## src/rtl/dcim_stream_driver.sv

```systemverilog
// -----------------------------------------------------------------------------
// dcim_stream_driver
//   Host-side initiator for the 32x16 DCIM multiply macro. Buffers one frame of
//   weights from a host stream, bursts them gap-free into the macro's init
//   sequence, then streams activations (one slot per cycle, zero bubbles when
//   the host has nothing) and folds the returned products into one dot product
//   per DEPTH-slot frame.
//
// Ports
//   clk, rst_n                 clock, asynchronous active-low reset
//   start                      pulse; begins a weight load (IDLE only)
//   w_data/w_valid/w_ready     weight stream, row 0 first
//   a_data/a_valid/a_ready     activation stream
//   acc_data/acc_valid         frame dot product, 1-cycle valid pulse
//   acc_count                  real (non-bubble) slots in the emitted frame
//   error                      sticky: init timeout or missing product
//   pe_ce/init_enable/data_in  macro control and data
//   init_done                  macro finished its init sequence
//   valid_out/data_out         macro product stream
// -----------------------------------------------------------------------------
module dcim_stream_driver #(
    parameter int DATA_WIDTH   = 16,
    parameter int DEPTH        = 32,
    parameter int ADDR_WIDTH   = 5,
    parameter int PROD_WIDTH   = 32,
    parameter int ACC_WIDTH    = 37,
    parameter int RD_LAT       = 3,
    parameter int INIT_TIMEOUT = 64
) (
    input  logic                  clk,
    input  logic                  rst_n,
    input  logic                  start,
    input  logic [DATA_WIDTH-1:0] w_data,
    input  logic                  w_valid,
    output logic                  w_ready,
    input  logic [DATA_WIDTH-1:0] a_data,
    input  logic                  a_valid,
    output logic                  a_ready,
    output logic [ACC_WIDTH-1:0]  acc_data,
    output logic                  acc_valid,
    output logic [ADDR_WIDTH:0]   acc_count,
    output logic                  error,
    output logic                  pe_ce,
    output logic                  init_enable,
    output logic [DATA_WIDTH-1:0] data_in,
    input  logic                  init_done,
    input  logic                  valid_out,
    input  logic [PROD_WIDTH-1:0] data_out
);

    typedef enum logic [2:0] {
        S_IDLE, S_FILL, S_PROGRAM, S_WAIT_INIT, S_STREAM, S_ERROR
    } state_t;

    // Tag travelling alongside each slot until its product comes back.
    typedef struct packed {
        logic valid;
        logic last;
    } tag_t;

    localparam int                    TW   = $clog2(INIT_TIMEOUT + 1);
    localparam logic [ADDR_WIDTH-1:0] LAST = ADDR_WIDTH'(DEPTH - 1);

    state_t                state, state_nxt;
    logic [DATA_WIDTH-1:0] wbuf [DEPTH];
    logic [ADDR_WIDTH-1:0] ptr;        // write pointer in FILL, read pointer in PROGRAM
    logic [TW-1:0]         wait_cnt;
    logic [ADDR_WIDTH-1:0] slot;
    tag_t                  tag_pipe [RD_LAT];
    tag_t                  tag_in, tag_out;
    logic [ACC_WIDTH-1:0]  acc, acc_sum;
    logic [ADDR_WIDTH:0]   cnt, cnt_sum;
    logic                  slot_hit, missing;

    assign tag_in = '{valid: (state == S_STREAM) && a_valid,
                      last:  (state == S_STREAM) && (slot == LAST)};
    assign tag_out  = tag_pipe[RD_LAT-1];
    assign slot_hit = tag_out.valid && valid_out;
    // A real activation whose product never showed up means the macro is out
    // of step with us; the frame sums can no longer be trusted.
    assign missing  = (state == S_STREAM) && tag_out.valid && !valid_out;
    assign acc_sum  = acc + (slot_hit ? ACC_WIDTH'(data_out) : '0);
    assign cnt_sum  = cnt + (ADDR_WIDTH + 1)'(slot_hit);
    assign error    = (state == S_ERROR);

    always_ff @(posedge clk or negedge rst_n) begin
        if (!rst_n) state <= S_IDLE;
        else        state <= state_nxt;
    end

    always_comb begin
        // NOTE: every output of this block gets a default first, so no path
        // through the case can leave one unassigned and infer a latch.
        state_nxt   = state;
        pe_ce       = 1'b0;
        init_enable = 1'b0;
        data_in     = '0;
        w_ready     = 1'b0;
        a_ready     = 1'b0;
        unique case (state)
            S_IDLE: begin
                if (start) state_nxt = S_FILL;
            end
            S_FILL: begin
                w_ready = 1'b1;
                if (w_valid && ptr == LAST) state_nxt = S_PROGRAM;
            end
            S_PROGRAM: begin
                pe_ce       = 1'b1;
                data_in     = wbuf[ptr];
                init_enable = (ptr == '0);
                if (ptr == LAST) state_nxt = S_WAIT_INIT;
            end
            S_WAIT_INIT: begin
                pe_ce = 1'b1;
                if (init_done)                             state_nxt = S_STREAM;
                else if (wait_cnt == TW'(INIT_TIMEOUT - 1)) state_nxt = S_ERROR;
            end
            S_STREAM: begin
                pe_ce   = 1'b1;
                a_ready = 1'b1;
                data_in = a_valid ? a_data : '0;
                if (missing) state_nxt = S_ERROR;
            end
            S_ERROR: ;
            default: state_nxt = S_IDLE;
        endcase
    end

    always_ff @(posedge clk or negedge rst_n) begin
        if (!rst_n) begin
            // NOTE: the weight buffer is cleared on reset so a frame can never
            // be programmed from stale contents of a previous session.
            for (int i = 0; i < DEPTH; i++) wbuf[i] <= '0;
            for (int i = 0; i < RD_LAT; i++) tag_pipe[i] <= '0;
            ptr       <= '0;
            wait_cnt  <= '0;
            slot      <= '0;
            acc       <= '0;
            cnt       <= '0;
            acc_data  <= '0;
            acc_count <= '0;
            acc_valid <= 1'b0;
        end else begin
            // NOTE: non-blocking assignments throughout, so every register
            // here sees the pre-edge value of every other register.
            acc_valid <= 1'b0;

            case (state)
                S_FILL: begin
                    if (w_valid) begin
                        wbuf[ptr] <= w_data;
                        ptr       <= (ptr == LAST) ? '0 : ptr + 1'b1;
                    end
                end
                S_PROGRAM: begin
                    ptr      <= (ptr == LAST) ? '0 : ptr + 1'b1;
                    wait_cnt <= '0;
                end
                S_WAIT_INIT: wait_cnt <= wait_cnt + 1'b1;
                default: ;
            endcase

            // Slot index doubles as the macro row index, so it must start at
            // zero on the first STREAM cycle.
            if (state == S_STREAM) slot <= (slot == LAST) ? '0 : slot + 1'b1;
            else                   slot <= '0;

            tag_pipe[0] <= tag_in;
            for (int i = 1; i < RD_LAT; i++) tag_pipe[i] <= tag_pipe[i-1];

            if (state == S_STREAM) begin
                if (tag_out.last) begin
                    acc_data  <= acc_sum;
                    acc_count <= cnt_sum;
                    acc_valid <= 1'b1;
                    acc       <= '0;
                    cnt       <= '0;
                end else begin
                    acc <= acc_sum;
                    cnt <= cnt_sum;
                end
            end
        end
    end

endmodule

```

## config.mk

```make
export PLATFORM = ihp-sg13g2
export DESIGN_NAME = dcim_stream_driver
export DESIGN_NICKNAME = d
export VERILOG_FILES = /design/src/rtl/dcim_stream_driver.sv
export SDC_FILE = /design/constraint.sdc
export NUM_CORES = 1
export LEC_CHECK = 0
export CAP_MARGIN = 20
export CORE_MARGIN = 20
export CORE_UTILIZATION = 35
export CTS_CLUSTER_SIZE = 4
export DETAILED_ROUTE_END_ITERATION = 8
export DONT_BUFFER_PORTS = 1
export PLACE_DENSITY = 0.48
export SYNTH_ARGS = -nofsm -noshare
export SYNTH_HDL_FRONTEND = slang
export SYNTH_SLANG_ARGS = --single-unit
export TNS_END_PERCENT = 30
```

## constraint.sdc

```tcl
create_clock -name clk -period 1.95 [get_ports clk]
set_input_delay 0.0975 -clock clk [delete_from_list [all_inputs] [get_ports clk]]
set_output_delay 0.0975 -clock clk [all_outputs]
set_load 0.01 [all_outputs]
```

## ihp-sg13g2_excerpts/config.mk

```make
# Excerpt of ihp-sg13g2/config.mk
# A value set with ?= is a default, which the design's own settings replace.
export DONT_USE_CELLS += \
sg13g2_lgcp_1 \
sg13g2_sighold \
sg13g2_slgcp_1 \
sg13g2_dfrbp_2
export IO_PLACER_V ?= Metal2
export IO_PLACER_H ?= Metal3
export MIN_ROUTING_LAYER    ?= Metal2
export MAX_ROUTING_LAYER    ?= Metal5
```

## ihp-sg13g2_excerpts/tech.lef

```lef
# Excerpt of ihp-sg13g2/lef/sg13g2_tech.lef
LAYER Metal1
  TYPE ROUTING ;
  DIRECTION HORIZONTAL ;
  PITCH 0.42 ;
  WIDTH 0.16 ;
END Metal1
LAYER Metal2
  TYPE ROUTING ;
  DIRECTION VERTICAL ;
  PITCH 0.48 ;
  WIDTH 0.20 ;
END Metal2
LAYER Metal3
  TYPE ROUTING ;
  DIRECTION HORIZONTAL ;
  PITCH 0.42 ;
  WIDTH 0.20 ;
END Metal3
LAYER Metal4
  TYPE ROUTING ;
  DIRECTION VERTICAL ;
  PITCH 0.48 ;
  WIDTH 0.20 ;
END Metal4
LAYER Metal5
  TYPE ROUTING ;
  DIRECTION HORIZONTAL ;
  PITCH 0.42 ;
  WIDTH 0.20 ;
END Metal5
# Excerpt of ihp-sg13g2/lef/sg13g2_stdcell.lef
SITE CoreSite
  CLASS CORE ;
  SIZE 0.48 BY 3.78 ;
END CoreSite
```

## ihp-sg13g2_excerpts/setRC.tcl

```tcl
# Excerpt of ihp-sg13g2/setRC.tcl
# Resistance in kohm and capacitance in pF, per um of wire. Final timing uses extracted values instead.
set_layer_rc -layer Metal2 -resistance 2.53519E-03 -capacitance 1.69121E-04
set_layer_rc -layer Metal3 -resistance 1.54329E-03 -capacitance 1.82832E-04
set_layer_rc -layer Metal4 -resistance 6.31424E-04 -capacitance 1.66454E-04
set_layer_rc -layer Metal5 -resistance 6.84051E-04 -capacitance 8.57431E-05
set_wire_rc -signal -resistance 2.07259E-03 -capacitance 1.73072E-04
set_wire_rc -clock -resistance 2.48603E-03 -capacitance 1.44812E-04
```

## ihp-sg13g2_excerpts/cells.lib

```liberty
/* Parts of the Liberty data used for synthesis and timing (excerpt, values as in the source).
   Cells: for some kinds of gate, the type with the most total area after synthesis of the first
   run. It also covers part of the worst setup path after synthesis of the first run. Some of that
   path's arcs have their delay table, with only the index points near the path's slews and loads.
   Of an arc's conditions, only those that set its delay on the path are kept. The other tables are
   samples, cut to their first index points. Everything else is left out. */
/* ihp-sg13g2/lib/sg13g2_stdcell_typ_1p20V_25C.lib */
library (sg13g2_stdcell_typ_1p20V_25C) {
  delay_model : table_lookup;
  capacitive_load_unit (1,pf);
  leakage_power_unit : "1pW";
  time_unit : "1ns";
  voltage_unit : "1V";
  input_threshold_pct_fall : 50;
  input_threshold_pct_rise : 50;
  nom_temperature : 25;
  nom_voltage : 1.2;
  output_threshold_pct_fall : 50;
  output_threshold_pct_rise : 50;
  slew_lower_threshold_pct_fall : 20;
  slew_lower_threshold_pct_rise : 20;
  slew_upper_threshold_pct_fall : 80;
  slew_upper_threshold_pct_rise : 80;
  operating_conditions (sg13g2_stdcell_typ_1p20V_25C) {
    process : 1;
    temperature : 25;
    voltage : 1.2;
  }
  power_lut_template (POWER_7x7ds1) {
    variable_1 : input_transition_time;
    variable_2 : total_output_net_capacitance;
  }
  lu_table_template (TIMING_DELAY_7x7ds1) {
    variable_1 : input_net_transition;
    variable_2 : total_output_net_capacitance;
  }
  power_lut_template (passive_POWER_7x1ds1) {
    variable_1 : input_transition_time;
  }
  cell (sg13g2_a221oi_1) {
    area : 14.5152;
    pin (Y) {
      direction : "output";
      function : "!((A1*A2)+(B1*B2)+C1)";
      timing () {
        related_pin : "B2";
        timing_sense : negative_unate;
        timing_type : combinational;
        when : "(A1 * !A2 * B1 * !C1)";
        cell_rise (TIMING_DELAY_7x7ds1) {
          index_1 ("0.0186, 0.0966, 0.174");
          index_2 ("0.001, 0.0234");
          values ( \
            "0.107336, 0.3069", \
            "0.136267, 0.33759", \
            "0.157489, 0.364341" \
          );
        }
      }
    }
    pin (A1) {
      direction : "input";
      capacitance : 0.00296655;
    }
    pin (A2) {
      direction : "input";
      capacitance : 0.00300247;
    }
    pin (B1) {
      direction : "input";
      capacitance : 0.00292453;
    }
    pin (B2) {
      direction : "input";
      capacitance : 0.00302059;
    }
    pin (C1) {
      direction : "input";
      capacitance : 0.0028559;
    }
  }
  cell (sg13g2_buf_1) {
    area : 7.2576;
    cell_leakage_power : 110.317;
    pin (X) {
      direction : "output";
      function : "A";
    }
    pin (A) {
      direction : "input";
      capacitance : 0.00226339;
    }
  }
  cell (sg13g2_buf_2) {
    area : 9.072;
    pin (X) {
      direction : "output";
      function : "A";
      timing () {
        related_pin : "A";
        timing_sense : positive_unate;
        timing_type : combinational;
        cell_rise (TIMING_DELAY_7x7ds1) {
          index_1 ("0.0186, 0.0966");
          index_2 ("0.001, 0.0468");
          values ( \
            "0.0560683, 0.126202", \
            "0.0935084, 0.164723" \
          );
        }
      }
    }
    pin (A) {
      direction : "input";
      capacitance : 0.00261926;
    }
  }
  cell (sg13g2_dfrbpq_1) {
    area : 48.9888;
    cell_leakage_power : 510.516;
    pin (Q) {
      direction : "output";
      function : "IQ";
    }
    pin (CLK) {
      direction : "input";
      capacitance : 0.00276968;
      internal_power () {
        rise_power (passive_POWER_7x1ds1) {
          index_1 ("0.0186, 0.0966, 0.174");
          values ( \
            "0.0110468, 0.0106605, 0.0106869" \
          );
        }
      }
    }
    pin (D) {
      direction : "input";
      capacitance : 0.00141962;
    }
    pin (RESET_B) {
      direction : "input";
      capacitance : 0.00508666;
    }
    ff (IQ,IQN) {
      clear : "RESET_B'";
      clocked_on : "CLK";
      next_state : "D";
    }
  }
  cell (sg13g2_inv_1) {
    area : 5.4432;
    pin (Y) {
      direction : "output";
      function : "!(A)";
      timing () {
        related_pin : "A";
        timing_sense : negative_unate;
        timing_type : combinational;
        cell_fall (TIMING_DELAY_7x7ds1) {
          index_1 ("0.0186, 0.0966, 0.174");
          index_2 ("0.001, 0.0234");
          values ( \
            "0.0198838, 0.0721482", \
            "0.0396842, 0.11785", \
            "0.0504068, 0.151895" \
          );
        }
      }
    }
    pin (A) {
      direction : "input";
      capacitance : 0.00286745;
    }
  }
  cell (sg13g2_mux2_1) {
    area : 18.144;
    cell_leakage_power : 246.339;
    pin (X) {
      direction : "output";
      function : "(!S*A0)+(S*A1)";
      timing () {
        related_pin : "S";
        timing_sense : negative_unate;
        timing_type : combinational;
        when : "(A0 * !A1)";
        cell_fall (TIMING_DELAY_7x7ds1) {
          index_1 ("0.0186, 0.0966");
          index_2 ("0.001, 0.0234, 0.039");
          values ( \
            "0.138607, 0.204684, 0.240811", \
            "0.171992, 0.237997, 0.274246" \
          );
        }
      }
      internal_power () {
        related_pin : "S";
        rise_power (POWER_7x7ds1) {
          index_1 ("0.0186, 0.0966");
          index_2 ("0.001, 0.0234, 0.039");
          values ( \
            "0.00907677, 0.00945737, 0.00948487", \
            "0.00898543, 0.00934673, 0.00940513" \
          );
        }
      }
    }
    pin (A0) {
      direction : "input";
      capacitance : 0.00278055;
    }
    pin (A1) {
      direction : "input";
      capacitance : 0.00288461;
    }
    pin (S) {
      direction : "input";
      capacitance : 0.00505031;
    }
  }
  cell (sg13g2_nand3_1) {
    area : 9.072;
    pin (Y) {
      direction : "output";
      function : "!(A*B*C)";
      timing () {
        related_pin : "B";
        timing_sense : negative_unate;
        timing_type : combinational;
        cell_fall (TIMING_DELAY_7x7ds1) {
          index_1 ("0.0186, 0.0966");
          index_2 ("0.001, 0.0234, 0.039");
          values ( \
            "0.0533148, 0.188643, 0.281644", \
            "0.0793009, 0.223065, 0.316535" \
          );
        }
      }
    }
    pin (A) {
      direction : "input";
      capacitance : 0.00287977;
    }
    pin (B) {
      direction : "input";
      capacitance : 0.00300949;
    }
    pin (C) {
      direction : "input";
      capacitance : 0.00297917;
    }
  }
  cell (sg13g2_o21ai_1) {
    area : 9.072;
    pin (Y) {
      direction : "output";
      function : "!((A1+A2)*B1)";
      timing () {
        related_pin : "A2";
        timing_sense : negative_unate;
        timing_type : combinational;
        cell_rise (TIMING_DELAY_7x7ds1) {
          index_1 ("0.0186, 0.0966");
          index_2 ("0.001, 0.0234, 0.039");
          values ( \
            "0.0584838, 0.216364, 0.323736", \
            "0.0878974, 0.251992, 0.359716" \
          );
        }
      }
    }
    pin (A1) {
      direction : "input";
      capacitance : 0.00337155;
    }
    pin (A2) {
      direction : "input";
      capacitance : 0.0033406;
    }
    pin (B1) {
      direction : "input";
      capacitance : 0.00320963;
    }
  }
}
```

Use of the excerpt's cells after synthesis of the first run.
Cells by type: dfrbpq_1 (count 625, total area 30618.0 um2); mux2_1 (count 531, total area 9634.5 um2); buf_1 (count 299, total area 2170.0 um2); o21ai_1 (count 153, total area 1388.0 um2); inv_1 (count 90, total area 489.9 um2); nand3_1 (count 45, total area 408.2 um2); buf_2 (count 36, total area 326.6 um2); a221oi_1 (count 18, total area 261.3 um2); other types (26) (count 933, total area 12864.5 um2); all cells (count 2730, total area 58161.0 um2).

Cell delays on the worst setup path before layout of the first run. OpenSTA, ideal clock, no wires.

Kind: reg-to-reg. Launch clock arrival: 0.0000 ns.

Arcs: dfrbpq_1 (pins CLK to Q, transitions rise to fall, input slew 0.0000 ns, load 0.0084 pF, cell delay 0.1635 ns, output arrival 0.1635 ns); buf_8 (pins A to X, transitions fall to fall, input slew 0.0358 ns, load 0.0227 pF, cell delay 0.0789 ns, output arrival 0.2424 ns); a21o_1 (pins A2 to X, transitions fall to fall, input slew 0.0247 ns, load 0.0060 pF, cell delay 0.1173 ns, output arrival 0.3596 ns); a221oi_1 (pins B2 to Y, transitions fall to rise, input slew 0.0361 ns, load 0.0095 pF, cell delay 0.1898 ns, output arrival 0.5495 ns); o21ai_1 (pins A2 to Y, transitions rise to fall, input slew 0.1872 ns, load 0.0060 pF, cell delay 0.1045 ns, output arrival 0.6539 ns); o21ai_1 (pins A2 to Y, transitions fall to rise, input slew 0.0656 ns, load 0.0027 pF, cell delay 0.0882 ns, output arrival 0.7422 ns); buf_2 (pins A to X, transitions rise to rise, input slew 0.0700 ns, load 0.0119 pF, cell delay 0.0976 ns, output arrival 0.8397 ns); nand3_1 (pins B to Y, transitions rise to fall, input slew 0.0381 ns, load 0.0026 pF, cell delay 0.0695 ns, output arrival 0.9092 ns); buf_2 (pins A to X, transitions fall to fall, input slew 0.0496 ns, load 0.0118 pF, cell delay 0.0900 ns, output arrival 0.9992 ns); a221oi_1 (pins B2 to Y, transitions fall to rise, input slew 0.0322 ns, load 0.0039 pF, cell delay 0.1379 ns, output arrival 1.1371 ns); buf_4 (pins A to X, transitions rise to rise, input slew 0.1182 ns, load 0.0177 pF, cell delay 0.1348 ns, output arrival 1.2719 ns); a221oi_1 (pins B1 to Y, transitions rise to fall, input slew 0.0391 ns, load 0.0080 pF, cell delay 0.0846 ns, output arrival 1.3565 ns); a22oi_1 (pins B2 to Y, transitions fall to rise, input slew 0.0953 ns, load 0.0027 pF, cell delay 0.0866 ns, output arrival 1.4431 ns); buf_2 (pins A to X, transitions rise to rise, input slew 0.0675 ns, load 0.0171 pF, cell delay 0.1044 ns, output arrival 1.5475 ns); mux2_1 (pins S to X, transitions rise to fall, input slew 0.0479 ns, load 0.0029 pF, cell delay 0.1568 ns, output arrival 1.7043 ns); a22oi_1 (pins B1 to Y, transitions fall to rise, input slew 0.0361 ns, load 0.0029 pF, cell delay 0.0753 ns, output arrival 1.7796 ns); inv_1 (pins A to Y, transitions rise to fall, input slew 0.0693 ns, load 0.0014 pF, cell delay 0.0341 ns, output arrival 1.8136 ns).

Arrival: 1.8136 ns. Data required time: 1.8318 ns. Setup slack: 0.0182 ns.

==> run metrics, run 1 <==
vias per inst 6.912; number of nets in the layout 3394; vias in the first global route 24340; max cap viols 0; crit-path leading delay family compound AO/OA/AOI/OAI gates; Placement Setup Slack -0.3495 ns; final instance area 72370 sq um; Netlist cell types 34; sequential fraction of the synthesis area 52.64%; clock sink total 625; routability cong. 0.5209; CTS tree built; Slew @ Worst Pin 0.4282 ns; insertion delay to the later sink of the worst-skew pair 0.43 ns; antenna violations before repair 2; post-synthesis mux area share 24.95%; Final Hold Fails 0; RSZ-0062 raised after global routing true; fin worst setup slack -0.3353 ns; CP peak stage delay 0.21 ns; number of max-fanout violations in the final report 1; Buf+Inv Stages, Crit Path 5; first-pass GRT wire length 194300 um; Startpoint Class flip-flop; cell area after synthesis 58170 sq um; Cell Pwr Density 536.2 nW/um^2; slowest stage cell on the critical path a221oi_1; largest net degree at the start of global routing 33; XOR/XNOR Fraction of Synth Area 1.872%; placed cell areas 60230 sq um; number of remaining DRC errors 0; Mapped Cells 2730; 1st-pass router iterations 6; Final Max Tran Viols 0; relative slew slack 82.92%; Sw Share 15.29%; final setup vio count 52; average wire per standard cell 40.98 um; Metal3 routed WL 62110 um; post-DP HPWL 97570 um; clock buffer depth 4; critical-path cell list a21o_1 > a221oi_1 > o21ai_1 > o21ai_1 > buf_2 > nand3_1 > buf_8 > nand2_2 > buf_2 > a21oi_2 > buf_2 > a221oi_1 > buf_2 > xnor2_1 > mux2_1 > nand2b_1; Comb pwr share 1.4%; leakage 6380 nW; effective utilization at floorplan 35.33%; failing checks fanout limit, setup timing; Synth Flop Type dfrbpq_1; Overflow after GRT 0; Total Power 38.81 mW; Final Hold Slack 0.06803 ns; Worst EP required 2.22 ns; final wirelength 136600 um; Synth Area per Inst 21.31 sq um; num ports 136; Worst Setup End Kind flip-flop; Max VDD drop 13.52 mV; Tap Cells 0; Crit path arrival time 2.55 ns; Sequential Power Share 44.3%; die width 447.7 um; fraction of layout cells with a size suffix above 1 13.29%; min-delay worst type in2reg; yosys warns 1; Rows 107; fmax 437.6 MHz; simple-gate share of the synthesized area 7.921%; Most common cell on crit path buf_2; register bit total from synthesis 625; Tot GR Track Use 8.384%; Die Span Y 447.7 um; Final TNS setup -9.974 ns; post-synthesis compound-gate area fraction 7.020%; Inserted Clock Buffers 206; largest family of logic cells by synthesized area multiplexers; NetSw 5.933 mW; synthesized net count 2801; Clock transition at path regs 0.02 ns; I/O Buffers 0; Clk pwr share 54.3%; antenna-violating nets left 0; Initial DRC Count 1024; core region area 164600 sq um; CP Class reg2reg; vias 23030; Power Internal 32.87 mW; Metal2 Wirelength 72160 um; Final Cycle Share 117.2%; wire length on Metal4 2252 um; Tmin final 2.285 ns; synthesis-to-finish area growth 24.41%; crit-path max FO 4; status complete, but fails checks; Root Buffer buf_16; Clock Skew 0.04733 ns; H-tree level count 5; max layer used Metal5; DIE AREA 200400 sq um
## flip-flops by register name, summed over array words and instances (netlist names), 3 cells and up
signal	flops
state	3
acc	37
tag_pipe	4
wbuf	512
slot	5
ptr	5
wait_cnt	7
cnt	6
acc_data	37
acc_count	6
## what timing repair did
| item | CTS | global route |
|---|---|---|
| endpoints found under the hold margin | 557 | 1 |
| hold buffers | 40 | 1 |
| setup endpoints to repair | 64 | 105 |
| setup buffers | 39 | 13 |
| pin swaps | 72 | 41 |
| gates resized for setup | 112 | 36 |
## per-layer routing
layer	global-route usage [%]	vias to the layer above
Metal1	-	11600
Metal2	20.19	11090
Metal3	13.86	334
Metal4	0.05588	6
Metal5	0	-
## worst reg2reg max path, delay by kind of cell (launching register included)
family / cells / stage delay [ns]
muxes: 1 / 0.17
and+or+nand+nor: 3 / 0.32
xor gates and xnor gates: 1 / 0.10
AOI/OAI and AO/OA: 6 / 0.79
DFF: 1 / 0.18
buffers and inverters: 5 / 0.59
## worst paths after layout
kind	startpoint	to	slack (ns)	cells after the start
max	acc[0]	acc[31]	-0.34	16
min	data_out[4]	acc_data[4]	0.07	4
max reg2reg	acc[0]	acc[31]	-0.34	16
min reg2reg	tag_pipe[4]	tag_pipe[2]	0.19	0
max in group asynchronous	rst_n	wbuf[247]	0.84	5
min in group asynchronous	rst_n	wbuf[445]	0.27	2
## area by class of cell
| class | instances | area, sq um |
|---|---|---|
| diodes | 6 | 32.66 |
| multi-input cells | 1666 | 24440 |
| clock inverters | 2 | 12.70 |
| repair buffers | 734 | 7265 |
| clock buffers | 209 | 9480 |
| flip-flops and latches | 625 | 30630 |
| fillers | 9307 | 92270 |
| inverters | 90 | 508.0 |
## Yosys cell counts, types with 12 or more instances
master    instances  area, sq um
nand2_1         164         1190
nor3_1           50        453.6
o21ai_1         153         1388
buf_1           299         2170
nand2b_1         14        127.0
a21o_1           30        381.0
and3_1           14        177.8
a221oi_1         18        261.3
xor2_1           29        420.9
mux4_1          128         4877
xnor2_1          46        667.7
nor2_1           97        704.0
mux2_1          531         9634
or2_1            12        108.9
inv_1            90        489.9
a22oi_1         133         1443
nor2b_1          28        254.0
nand4_1          32        348.4
and2_1           38        344.7
a21oi_1          64        580.6
buf_2            36        326.6
dfrbpq_1        625        30620
nand3_1          45        408.2
## stage by stage
step / std cells / utilization, %
2_1_floorplan: 2730 / -
3_3_place_gp: 2939 / 36.58
3_5_place_dp: 2939 / 36.58
4_1_cts: 3229 / 43.42
5_1_grt: 3326 / 43.94
6_report: 3332 / 43.96
## cell usage in the layout (no fill, tap or decap), types with 41 or more instances in the layout
cell type | Yosys | layout
mux2_1 | 531 | 530
nand3_1 | 45 | 45
o21ai_1 | 153 | 153
dfrbpq_1 | 625 | 620
nor2_1 | 97 | 89
a21oi_1 | 64 | 55
a22oi_1 | 133 | 133
mux4_1 | 128 | 128
buf_2 | 36 | 93
nand2_1 | 164 | 162
nor3_1 | 50 | 49
buf_16 | 0 | 222
dlygate4sd3_1 | 0 | 41
xnor2_1 | 46 | 46
buf_8 | 7 | 41
buf_1 | 299 | 514
inv_1 | 90 | 81
## power by group through the flow
stage                     Sequential [mW]  Combinational, mW  Clock (mW)
final                                17.2              0.541        21.1
after global routing                 17.2              0.599        21.8
after detailed placement             17.3              0.325           0
after CTS                            17.2              0.488        21.2
after global placement               17.3              0.319           0
after floorplan                      17.3              0.188           0
## cell families (layout without fill, tap and decap cells)
group / count (synthesis) / count (layout)
other: 0 / 6
and+or+nand+nor: 532 / 532
xor gates and xnor gates: 75 / 75
AOI/OAI and AO/OA: 400 / 400
DFF: 625 / 625
muxes: 659 / 659
buffers and inverters: 439 / 1035
(Power assumes the default switching activity.)
==> run 2, diff against run 1 <==
--- a/config.mk
+++ b/config.mk
@@ -8,6 +8,7 @@
 export CAP_MARGIN = 20
 export CORE_MARGIN = 20
 export CORE_UTILIZATION = 35
+export CTS_BUF_LIST = sg13g2_buf_8
 export CTS_CLUSTER_SIZE = 4
 export DETAILED_ROUTE_END_ITERATION = 8
 export DONT_BUFFER_PORTS = 1
==> run 2 against run 1 <==
Effect of this change:
- the flow still finishes with violations (fanout limit, setup timing)
- setup slack better by 0.065 ns
- core utilization is 2.8 points lower
- highest routed layer is now Metal4
- power is 23% lower
==> run metrics, run 2 (synthesis results as in run 1) <==
status complete, but fails checks (unchanged); failing checks fanout limit, setup timing (unchanged); Die Span Y 447.7 um (unchanged); Clock Skew 0.03194 ns (was 0.04733 ns); final setup vio count 50 (was 52); number of remaining DRC errors 0 (unchanged); DP Cell Count 2939 (unchanged); Overflow after GRT 0 (unchanged); relative slew slack 83.49% (was 82.92%); Tap Cells 0 (unchanged); num ports 136 (unchanged); effective utilization at floorplan 35.33% (unchanged); worst hold start data_out[18] (was data_out[4]); vias 22940 (was 23030); Biggest register wbuf (unchanged); Final Cycle Share 113.9% (was 117.2%); clock buffer depth 4 (unchanged); Root Buffer buf_8 (was buf_16); non-filler cells, final 3326 (was 3332); crit-path max FO 4 (unchanged); post-DP HPWL 97570 um (unchanged); Tot GR Track Use 8.344% (was 8.384%); Final Hold Slack 0.04759 ns (was 0.06803 ns); average wire per standard cell 40.90 um (was 40.98 um); number of max-fanout violations in the final report 1 (unchanged); Max VDD drop 8.120 mV (was 13.52 mV); RSZ-0062 raised after global routing true (unchanged); R2R Setup Slk -0.27 ns (was -0.34 ns); Worst EP required 2.26 ns (was 2.22 ns); fraction of layout cells with a size suffix above 1 12.85% (was 13.29%); final wirelength 136000 um (was 136600 um); Initial DRC Count 1047 (was 1024); antenna violations before repair 1 (was 2); largest net degree at the start of global routing 33 (unchanged); CTS tree built (unchanged); Buf+Inv Stages, Crit Path 4 (was 5); Startpoint Class flip-flop (unchanged); Tmin final 2.221 ns (was 2.285 ns); Final TNS setup -6.687 ns (was -9.974 ns); routability cong. 0.5209 (unchanged); Cell Pwr Density 439.3 nW/um^2 (was 536.2 nW/um^2); leakage 6508 nW (was 6380 nW); crit path from acc[1] (was acc[0]); insertion delay to the later sink of the worst-skew pair 0.46 ns (was 0.43 ns); Clock transition at path regs 0.03 ns (was 0.02 ns); Rows 107 (unchanged); die width 447.7 um (unchanged); CP peak stage delay 0.21 ns (about the same); placed cell areas 60230 sq um (unchanged); DIE AREA 200400 sq um (unchanged); critical-path cell list a21o_1 > a221oi_1 > o21ai_1 > o21ai_1 > buf_2 > nand3_1 > buf_8 > nand2_2 > nand3_1 > buf_2 > a221oi_1 > buf_1 > or4_1 > a21oi_2 > o21ai_1 (was a21o_1 > a221oi_1 > o21ai_1 > o21ai_1 > buf_2 > nand3_1 > buf_8 > nand2_2 > buf_2 > a21oi_2 > buf_2 > a221oi_1 > buf_2 > xnor2_1 > mux2_1 > nand2b_1); Most common cell on crit path o21ai_1 (was buf_2); 1st-pass router iterations 5 (was 6); Final Hold Fails 0 (unchanged); Inserted Clock Buffers 206 (unchanged); CP Class reg2reg (unchanged); vias per inst 6.898 (was 6.912); synthesis-to-finish area growth 16.59% (was 24.41%); biggest regs wbuf (512), acc (37), acc_data (37) (unchanged); number of flip-flops in the largest register 512 (unchanged); most frequent cells in the layout 621 x dfrbpq_1, 530 x mux2_1, 516 x buf_1 (was 620 x dfrbpq_1, 530 x mux2_1, 514 x buf_1); most common cell after layout, fill and taps aside dfrbpq_1 (unchanged); fmax 450.3 MHz (was 437.6 MHz); Metal3 routed WL 62610 um (was 62110 um); crit-path leading delay family compound AO/OA/AOI/OAI gates (unchanged); final instance area 67820 sq um (was 72370 sq um); max cap viols 0 (unchanged); number of nets in the layout 3390 (was 3394); core region area 164600 sq um (unchanged); slowest stage cell on the critical path a221oi_1 (unchanged); H-tree level count 5 (unchanged); Slew @ Worst Pin 0.4140 ns (was 0.4282 ns); fin worst setup slack -0.2706 ns (was -0.3353 ns); min-delay worst type in2reg (unchanged); FF-to-FF Start acc[1] (was acc[0]); Metal2 Wirelength 71460 um (was 72160 um); wire length on Metal4 1958 um (was 2252 um); Final Max Tran Viols 0 (unchanged); I/O Buffers 0 (unchanged); FILL cells 9719 (was 9307); first-pass GRT wire length 193400 um (was 194300 um); vias in the first global route 24310 (was 24340); Worst Setup End Kind flip-flop (unchanged); Crit path arrival time 2.53 ns (was 2.55 ns); antenna-violating nets left 0 (unchanged); clock sink total 625 (unchanged)
## run 2: cell types whose count changed in the layout (fill, tap and decap cells not counted), moves of 2 or more
cell and change:
buf_1 +2, dlygate4sd3_1 +7, buf_16 -206, buf_2 -9, buf_8 +202, antennanp -2
## run 2: report_power, final
group,internal (mW),switching (mW)
registers,17.2,0
clock network,7.85,4.23
logic,0.166,0.389
## run 2: area by class of cell
cell class	instances	area (sq um)	area share, %
Sequential cell	625	30630	45.16
Multi-Input combinational cell	1666	24440	36.03
Timing Repair Buffer	730	7283	10.74
Clock buffer	209	4930	7.269
Inverter	90	508.0	0.7491
Antenna cell	4	21.77	0.03211
Clock inverter	2	12.70	0.01873
## run 2: final timing paths
kind / endpoint / cells after the start
worst max register to register: acc_data[34] / 15
worst max-delay path: acc_data[34] / 15
worst min-delay path: acc[18] / 4
min in group asynchronous: wbuf[445] / 2
max in group asynchronous: wbuf[235] / 5
worst min register to register: tag_out[1] / 0
## run 2: tightest hold or removal path, delay by kind of cell
family / cells / cell delay (ns)
AOI/OAI and AO/OA: 3 / 0.23
muxes: 1 / 0.11
## run 2: timing repair
action / 4_1_cts / 5_1_grt
pin swaps: 69 / 32
endpoints found under the setup margin: 66 / 108
setup buffers: 33 / 7
hold buffers: 48 / 0
resized for setup: 116 / 23
endpoints found under the hold margin: 572 / 0
## run 2: metrics by stage
stage                     setup WS [ns]  utilization (%)  power (mW)
after floorplan                 0.01820                -       17.49
after global placement          -0.3469            36.58       17.61
after detailed placement        -0.3495            36.58       17.62
after CTS                       -0.2172            40.72       29.79
after global routing            -0.4974            41.18       30.51
final                           -0.2706            41.19       29.79
## run 2: routing by layer
layer,GRT usage [%],vias up,share of wire (%)
Metal1,-,11590,-
Metal2,19.96,11060,53
Metal3,13.92,292,46
Metal4,0.03725,0,1.4
Metal5,0,-,0
